--- config.mk ---
export PLATFORM = ihp-sg13g2
export DESIGN_NAME = ecc_enc_serializer
export DESIGN_NICKNAME = d
export VERILOG_FILES = /design/src/rtl/ecc_enc_serializer.sv
export SDC_FILE = /design/constraint.sdc
export NUM_CORES = 1
export LEC_CHECK = 0
export BUFFER_PORTS_ARGS = -buffer_cell sg13g2_buf_2
export CAP_MARGIN = 25
export CORE_MARGIN = 25
export CORE_UTILIZATION = 56
export CTS_CLUSTER_DIAMETER = 200
export DETAILED_ROUTE_END_ITERATION = 16
export PLACE_DENSITY = 0.81
export SYNTH_ARGS = -nofsm -noshare
export SYNTH_HDL_FRONTEND = slang
export SYNTH_SLANG_ARGS = --single-unit
--- constraint.sdc ---
create_clock -name clk -period 1.6 [get_ports clk]
set_input_delay 0.16 -clock clk [delete_from_list [all_inputs] [get_ports clk]]
set_output_delay 0.16 -clock clk [all_outputs]
set_load 0.01 [all_outputs]
--- src/rtl/ecc_enc_serializer.sv ---
// SEC encoder (6 parity + 32 data) with a stallable, bit-hold serializer, MSB first.
// Optional macro ECC_ENC_ERR_INJ_EN adds inj_mask to corrupt the loaded codeword.
module ecc_enc_serializer #(
  parameter int unsigned BIT_CYC = 4,
  parameter int unsigned CNT_W   = 8
) (
  input  logic        clk,
  input  logic        rst_n,
  input  logic [31:0] din,
  input  logic        din_vld,
  output logic        din_rdy,
  input  logic        abort,
  input  logic        ser_rdy,
  output logic        ser_dat,
  output logic        ser_vld,
  output logic        ser_last,
  output logic        done,
`ifdef ECC_ENC_ERR_INJ_EN
  input  logic [37:0] inj_mask,
`endif
  output logic [37:0] cw
);

  typedef enum logic [1:0] {
    IDLE  = 2'd0,
    SHIFT = 2'd1,
    DONE  = 2'd2
  } state_t;

  localparam logic [CNT_W-1:0] CYC_RELOAD = CNT_W'(BIT_CYC - 1);
  localparam logic [5:0]       FIRST_BIT  = 6'd37;

  state_t           state_q,   state_d;
  logic [37:0]      cw_q,      cw_d;
  logic [37:0]      sreg_q,    sreg_d;
  logic [5:0]       bit_cnt_q, bit_cnt_d;
  logic [CNT_W-1:0] cyc_cnt_q, cyc_cnt_d;
  logic             ser_dat_q, ser_dat_d;
  logic             ser_vld_q, ser_vld_d;
  logic             ser_last_q, ser_last_d;
  logic             done_q,    done_d;

  logic [5:0]       parity;
  logic [37:0]      cw_new;

  // Odd-indexed parity bits are plain XOR, even-indexed are XNOR; the decoder relies on this.
  always_comb begin
    parity[5] =  ^{din[31], din[30], din[29], din[28], din[27], din[16], din[15],
                   din[14], din[13], din[12], din[11], din[10], din[9]};
    parity[4] = ~^{din[31], din[26], din[25], din[24], din[23], din[16], din[15],
                   din[14], din[8],  din[7],  din[6],  din[5],  din[4],  din[3]};
    parity[3] =  ^{din[30], din[26], din[22], din[21], din[20], din[13], din[12],
                   din[8],  din[7],  din[6],  din[2],  din[1],  din[0]};
    parity[2] = ~^{din[29], din[25], din[22], din[19], din[18], din[16], din[13],
                   din[11], din[10], din[8],  din[5],  din[4],  din[2],  din[1]};
    parity[1] =  ^{din[28], din[24], din[21], din[19], din[17], din[15], din[11],
                   din[9],  din[7],  din[5],  din[3],  din[2],  din[0]};
    parity[0] = ~^{din[27], din[23], din[20], din[18], din[17], din[14], din[12],
                   din[10], din[9],  din[6],  din[4],  din[3],  din[1],  din[0]};
  end

`ifdef ECC_ENC_ERR_INJ_EN
  assign cw_new = {parity, din} ^ inj_mask;
`else
  assign cw_new = {parity, din};
`endif

  always_comb begin
    // NOTE: every signal gets a default first so no path through the case infers a latch.
    state_d   = state_q;
    cw_d      = cw_q;
    sreg_d    = sreg_q;
    bit_cnt_d = bit_cnt_q;
    cyc_cnt_d = cyc_cnt_q;
    ser_vld_d = 1'b0;
    done_d    = 1'b0;

    unique case (state_q)
      IDLE: begin
        // abort blocks acceptance so a stray word cannot start during cancellation
        if (din_vld && !abort) begin
          cw_d      = cw_new;
          sreg_d    = cw_new;
          bit_cnt_d = FIRST_BIT;
          cyc_cnt_d = CYC_RELOAD;
          ser_vld_d = 1'b1;
          state_d   = SHIFT;
        end
      end
      SHIFT: begin
        ser_vld_d = 1'b1;
        if (abort) begin
          ser_vld_d = 1'b0;
          state_d   = IDLE;
        end else if (ser_rdy) begin
          if (cyc_cnt_q != '0) begin
            cyc_cnt_d = cyc_cnt_q - 1'b1;
          end else if (bit_cnt_q == '0) begin
            ser_vld_d = 1'b0;
            done_d    = 1'b1;
            state_d   = DONE;
          end else begin
            sreg_d    = {sreg_q[36:0], 1'b0};
            bit_cnt_d = bit_cnt_q - 1'b1;
            cyc_cnt_d = CYC_RELOAD;
          end
        end
      end
      DONE: begin
        state_d = IDLE;
      end
      default: begin
        state_d = IDLE;
      end
    endcase

    // Outputs are registered from next-state values so they line up with the state flops.
    ser_dat_d  = ser_vld_d & sreg_d[37];
    ser_last_d = ser_vld_d & (bit_cnt_d == '0);
  end

  // NOTE: sequential state uses non-blocking assignments only, so every flop samples pre-edge values.
  always_ff @(posedge clk or negedge rst_n) begin
    if (!rst_n) begin
      state_q    <= IDLE;
      cw_q       <= '0;
      sreg_q     <= '0;
      bit_cnt_q  <= '0;
      cyc_cnt_q  <= '0;
      ser_dat_q  <= 1'b0;
      ser_vld_q  <= 1'b0;
      ser_last_q <= 1'b0;
      done_q     <= 1'b0;
    end else begin
      state_q    <= state_d;
      cw_q       <= cw_d;
      sreg_q     <= sreg_d;
      bit_cnt_q  <= bit_cnt_d;
      cyc_cnt_q  <= cyc_cnt_d;
      ser_dat_q  <= ser_dat_d;
      ser_vld_q  <= ser_vld_d;
      ser_last_q <= ser_last_d;
      done_q     <= done_d;
    end
  end

  assign din_rdy  = (state_q == IDLE);
  assign ser_dat  = ser_dat_q;
  assign ser_vld  = ser_vld_q;
  assign ser_last = ser_last_q;
  assign done     = done_q;
  assign cw       = cw_q;

endmodule

== Word level (Yosys, flattened, before mapping) ==
Index checks and enable logic that the tools add are counted.
Storage, ports and cells
  register bits after elaboration: 96
  input bits: 37
  output and inout bits: 43
  word-level logic and storage cells: 76
Operators by class
  $add $sub $neg: 2
  equality and inequality tests: 10
  multiplexer cells: 35
  bitwise logic cells: 2
  reductions and logical operators: 17
Operator list (count)
  $mux 38: 5
  $pmux 38 s2: 1
  $reduce_xnor 14->1: 3
  $mux 8: 5
  $reduce_xor 13->1: 3
  $mux 6: 5
  $pmux 8 s2: 1
  $logic_not 6->1: 2
  $ne 3x3->1 const B: 4
  $pmux 6 s2: 1
  $mux 1: 10
  $mux 2: 5
  $ne 2x2->1 const B: 4
  $reduce_bool 8->1: 1
  $sub 8x1->8 const B: 1
  $reduce_and 6->1: 1
  $sub 6x1->6 const B: 1
  $reduce_and 5->1: 1
  $pmux 2 s2: 1
  $reduce_and 4->1: 1
  $and 1x1->1: 2
  $eq 2x1->1 const B: 1
  $logic_not 2->1: 1
  $ne 2x1->1 const B: 1
  other kinds (5): 5

== Depth between registers and ports, before layout ==
Gate-level depths: netlist of the first run.
  word-level depth: 8
  depth in mapped cells: 10

== Worst setup path before layout of the first run ==
OpenSTA, ideal clock, no wires.
  kind: register -> register
  start: reg state_q[0]
  end: reg bit_cnt_q[4]
  setup time: 122 ps
  arrival: 1149 ps
  data required time: 1478 ps
  setup slack: 329 ps
  stages on the path, launching flop included: 9
  buffers on the path: 2
  cell sequence: dfrbpq_1 -> buf_8 -> nor2b_2 -> nand3b_1 -> buf_4 -> or2_2 -> or4_2 -> nor2_1 -> mux2_1
On the way
  cells in the longest elaborated chain, start to end: 2
  elaborated cells between the ends (all ways): 3
  classes of those cells: eq/ne (1); mux (1); reduce/logical (1)
Ends and longest elaborated chain
  start, declared: RTL line 33  | state_t state_q, state_d;
  start signal, assigned: RTL line 135  | state_q <= state_d;
  $eq 2x1->1 / $logic_not 2->1 (equally long branches): RTL line 78  | unique case (state_q)
  $pmux 6 s2 *: RTL line 78
  named net bit_cnt_d[4]: RTL line 36  | logic [5:0] bit_cnt_q, bit_cnt_d;
  end signal, assigned: RTL line 138  | bit_cnt_q <= bit_cnt_d;
  end, declared: RTL line 36
The timed path passes the listed nets; every way through them passes the cells marked *.
A chain may end at the register's enable or synchronous reset.

== Final worst setup path of the first run ==
  start: reg cyc_cnt_q[0]
  end: reg bit_cnt_q[4]
On the way
  cells in the longest elaborated chain, start to end: 5
Ends and longest elaborated chain
  start, declared: RTL line 37  | logic [CNT_W-1:0] cyc_cnt_q, cyc_cnt_d;
  start signal, assigned: RTL line 139  | cyc_cnt_q <= cyc_cnt_d;
  $reduce_bool 8->1: RTL line 96  | if (cyc_cnt_q != '0) begin
  $mux 6: RTL line 96
  $mux 6: RTL line 95  | end else if (ser_rdy) begin
  $mux 6: RTL line 92  | if (abort) begin
  $pmux 6 s2: RTL line 78
  named net bit_cnt_d[4]: RTL line 36
The timed path passes the listed nets, and every way through them passes these cells.

==> metrics.txt, run 1 <==
crit path launch cyc_cnt_q[0]; syn avg cell area ~20 µm²; Reg2Reg Depth 6; Psw 0.001215 W; Power Internal about 0.0050 W; Crit Path Category register to register; fin crit period 1.466 ns; fin crit share between 90% and 100%; LEAKAGE around 390 nW; Synth area leaders dfrbpq_1, xnor2_1, mux2_1; worst-skew pair later-pin latency approximately 0.34 ns; Ys Warns 1; Post-synth top flop dfrbpq_1; CTS resizes 0; clock share of power roughly a fifth; largest net degree at the start of global routing 17; Syn Inst Count 431; antenna cell count 0; synth unique cells 34; I/O Buffers a little under 80; gpl congestion 0.5055; crit-path cells nor3_2 > nand3_1 > or2_2 > or4_2 > nor2_1 > mux2_1; setup_tns 0 ns; cts hold-fix bufs 0; FF-to-FF Start cyc_cnt_q[0]; vias in the first global route 3674; top cells by count, synth dfrbpq_1, nand2_1, xnor2_1; # Max-Cap Violations 0; area share of the largest cell type after synthesis 55.99%; Seq/Total Area, Yosys 55.99%; failing checks fanout limit; GRT overflow 0; Yosys reg bits 96; first-pass GRT wire length 25.30 mm; cell with the most instances after synthesis dfrbpq_1; Num CTS Buffers 17; DRC 0; GRT Overall Usage 7.603%; critical path fanouts, max 5; VDD IR max 8.749 mV; synthesized area about 8400 µm²; Reg2Reg Setup Slack 0.13 ns; share of cells above drive strength 1 21.27%; Final Hold Viols 0; Setup Viol. Count Final 0; First-pass DRT Iterations 5; 1st-iter DRT viols between 150 and 200; initial antenna violation count 0; WP data arrival between 1.5 and 2 ns; hold slack final 0.03929 ns; status finished, violations left; CTS tree done; Avg WL per Cell around 29 µm; Fmax 682.2 MHz; Sw Ratio 19.43%; well tap count 0; crit end category register; final WL about 16 mm; post-CTS setup buffers 0; PwrDens 646.3 nW/µm²; crit path launch type register; Worst Tran Pin Value between 0.3 and 0.4 ns; sequential share of power a little under two thirds; H-tree depth 4; Max Slew Vio Count 0; layout net count just under 600; routed vias about 3500; root buf cell buf_4; row count 32; total die area 29750 µm²; RSZ-0062 raised after global routing false; Detail Placement HPWL approximately 13 mm; FF-to-FF End bit_cnt_q[4]; HP Class input port to register; CP required between 1.5 and 2 ns; max_slew headroom between 80 and 90%; core box area 14750 µm²; # IOs 80; Clock Skew about 0.0034 ns; antenna viol nets, final 0; clock sinks 96; Die Y between 150 and 200 µm; Initial Util 56.96%; area grow syn2layout 15.12%; clk buf depth 2; Via density 6.375; Synth area leader dfrbpq_1; slowest CP cell nand3_1; Largest stage delay, worst path ~0.26 ns; pins over their fanout limit 1; Clk pin slew, worst setup/hold paths 0.03 ns; critical path endpoint bit_cnt_q[4]; die width 172.5 µm; power share of the combinational group 15.0%; Mapped Nets around 470
[power by group through the flow]
stage | logic, W | clock network (W) | registers [W]
final | 0.000939 | 0.00132 | 0.00399
after CTS | 0.000961 | 0.00135 | 0.00399
after global routing | 0.00105 | 0.00144 | 0.00402
after floorplan | 0.000500 | 0 | 0.00403
after global placement | 0.000925 | 0 | 0.00401
after detailed placement | 0.000958 | 0 | 0.00402
[final cells by class]
class                   instances  area, µm²
fillers                       692       5077
flip-flops and latches         96       4703
multi-input cells             297       3368
repair buffers                127       1138
clock buffers                  17      391.9
inverters                      13      70.76
[through the flow]
stage	instance area (µm²)	setup slack [ns]	instances	util, %	total power [W]
3_3_place_gp	9270	0.1994	532	62.86	0.004932
6_report	9671	0.1341	550	65.58	0.006250
4_1_cts	9662	0.1170	549	65.51	0.006299
5_1_grt	9671	0.05111	550	65.58	0.006512
2_1_floorplan	8401	0.3289	431	-	0.004530
3_5_place_dp	9270	0.1441	532	62.86	0.004977
[kinds of logic after synthesis]
logic type	Yosys count	synth area share, %
flops	96	55.99
xor+xnor	58	10.02
mux	36	7.798
simple gates	131	13.44
compound gates	72	8.817
buf+inv	38	3.932
[worst min path at each step]
stage	startpoint	endpoint	slack (ns)	depth (start not counted)
after global routing	din[25]	cw[25]	0.003	2
after CTS	din[19]	cw[19]	0.03	2
after global placement	sreg_q[1]	sreg_q[1]	0.27	2
after floorplan	rst_n	bit_cnt_q[0]	0.26	0
final	din[26]	cw[26]	0.04	2
after detailed placement	sreg_q[19]	sreg_q[19]	0.28	2
[critical path: cells and delay by family (launching register included)]
kind / cells / cell delay, ns
simple gates: 5 / 0.97
flops: 1 / 0.22
mux: 1 / 0.17
[cells in the final DEF (no fill, tap or decap), drive strengths merged]
cell	n
buf	144
dfrbpq	96
nand2	73
xnor2	49
a22oi	40
mux2	36
o21ai	24
nor2	13
inv	13
nor3	12
xor2	9
and2	8
nor4	6
a21oi	5
nand3	4
nand2b	4
a21o	3
or2	3
nand3b	2
nor2b	2
and4	2
or4	1
or3	1
[state kept, by name (all words and copies together) (netlist names)]
register   count
bit_cnt_q      6
cw            38
cyc_cnt_q      8
done           1
ser_dat        1
ser_last       1
ser_vld        1
sreg_q        38
state_q        2
[routing by layer]
metal   vias up  routed length, µm  track usage [%]
Metal1     1785                  -                -
Metal2     1616               8729            20.13
Metal3      103               6800            11.30
Metal4        2                612                0
Metal5        -                 34                0
(Power assumes the default switching activity.)
==> run 2: changes to the inputs <==
Settings changed: PLACE_DENSITY 0.81 to default, PLACE_DENSITY_LB_ADDON from default to 0.25.
==> metrics.txt, run 2 (synthesized netlist as in run 1, its figures left out) <==
routed vias 3497 (-0.26%); status finished, violations left; DRC 0 (unchanged); Setup Viol. Count Final 0 (unchanged); most common cell after layout, fill and taps aside dfrbpq_1; die width 172.5 µm (unchanged); non-filler instance count after layout 549 (-0.18%); H-tree depth 4 (unchanged); antenna cell count 0 (unchanged); GRT overflow 0 (unchanged); row count 32 (unchanged); worst-skew pair later-pin latency 0.34 ns (about the same); layout net count 588 (-0.17%); First-pass DRT Iterations 4 (-1); crit end category register; VDD IR max 8.743 mV (about the same); root buf cell buf_4; gpl congestion 0.5108 (+1.0%); Clock Skew 0.004055 ns (+0.0006830 ns); max_slew headroom 88.91% (+1.3 points); LEAKAGE 378.1 nW (-2.1%); first-pass GRT wire length 25.16 mm (-0.54%); Fmax 668.5 MHz (-2.0%); PwrDens 647.7 nW/µm² (+0.21%); CTS tree done; total die area 29750 µm² (unchanged); failing checks fanout limit; largest net degree at the start of global routing 17 (unchanged); CTS resizes 0 (unchanged); core box area 14750 µm² (unchanged); vias in the first global route 3619 (-1.5%); well tap count 0 (unchanged); Clk pin slew, worst setup/hold paths 0.03 ns (about the same); Die Y 172.5 µm (unchanged); most frequent cells in the layout dfrbpq_1, buf_2, nand2_1, xnor2_1, a22oi_1; WP data arrival 1.71 ns (+0.02 ns); Detail Placement HPWL 13.12 mm (+1.9%); fin crit period 1.496 ns (+0.03005 ns); fin crit share 93.50% (+1.9 points); crit path launch type register; Num CTS Buffers 17 (unchanged); Avg WL per Cell 29.72 µm (+1.0%); cts hold-fix bufs 0 (unchanged); 1st-iter DRT viols 222 (+31%); placed cells 532 (unchanged); final WL 16.31 mm (+0.85%); share of cells above drive strength 1 22.04% (+0.77 points); critical path fanouts, max 6 (+1); clock sinks 96 (unchanged); pins over their fanout limit 1 (unchanged); Max Slew Vio Count 0 (unchanged); clk buf depth 2 (unchanged); Worst Tran Pin Value 0.2781 ns (-0.03263 ns); Final Hold Viols 0 (unchanged); initial antenna violation count 0 (unchanged); GRT Overall Usage 7.687% (+0.084 points); CP required 1.82 ns (about the same); HP Class input port to async pin; Initial Util 56.96% (unchanged); post-CTS setup buffers 0 (unchanged); Crit Path Category register to register; Via density 6.370 (about the same); I/O Buffers 79 (unchanged); # Max-Cap Violations 0 (unchanged); # IOs 80 (unchanged); area grow syn2layout 14.90%; antenna viol nets, final 0 (unchanged); setup_tns 0 ns (unchanged); RSZ-0062 raised after global routing false
## run 2: cell count changes in the layout (fill, tap and decap cells not counted)
cell / before / now
buf_1: 40 / 35
buf_2: 83 / 87
buf_4: 1 / 3
buf_8: 20 / 18
## run 2: path summary, 6_finish.rpt
path | start | end | slack, ns | depth (start not counted)
setup / recovery | cyc_cnt_q[0] | cyc_cnt_q[1] | 0.10 | 7
hold / removal | rst_n | cw[12] | 0.04 | 1
setup reg to reg | cyc_cnt_q[0] | cyc_cnt_q[1] | 0.10 | 7
hold reg to reg | sreg_q[26] | sreg_q[26] | 0.29 | 2
max in group asynchronous | rst_n | sreg_q[1] | 1.06 | 3
min in group clk | din[27] | cw[27] | 0.04 | 2
## run 2: through the flow
step	hold WS [ns]	worst slack, ns	area, µm²	total power [W]	utilization [%]
floorplan	0.2570	0.3289	8401	0.004530	-
global placement	0.2695	0.2029	9261	0.004944	62.80
detailed placement	0.2741	0.1287	9261	0.004984	62.80
CTS	0.03020	0.1428	9653	0.006291	65.45
global route	0.01096	0.008008	9653	0.006506	65.45
finish	0.03580	0.1040	9653	0.006252	65.45
## run 2: routing by layer
layer	vias up	routed length, µm	global-route usage (%)
Metal5	-	0	0
Metal4	0	299	0
Metal3	62	7050	11.61
Metal2	1647	8964	20.11
Metal1	1788	-	-
## run 2: critical path: stages, from the launching register on
cell,delay [ns]
dfrbpq_1,0.22
nor3_2,0.16
nand3_1,0.25
buf_1,0.16
o21ai_1,0.26
nor2_1,0.11
o21ai_1,0.13
a22oi_1,0.08
## run 2: area by class of cell
cell class / instances / area, µm²
Inverter: 13 / 70.76
Clock buffer: 17 / 391.9
Timing Repair Buffer: 126 / 1119
Fill cell: 732 / 5095
Multi-Input combinational cell: 297 / 3368
Sequential cell: 96 / 4703
## run 2: report_power, final
group	switching, W	internal, W
logic	0.000485	0.000458
clock network	0.000561	0.000755
registers	0.000164	0.00383
total	0.00121	0.00504
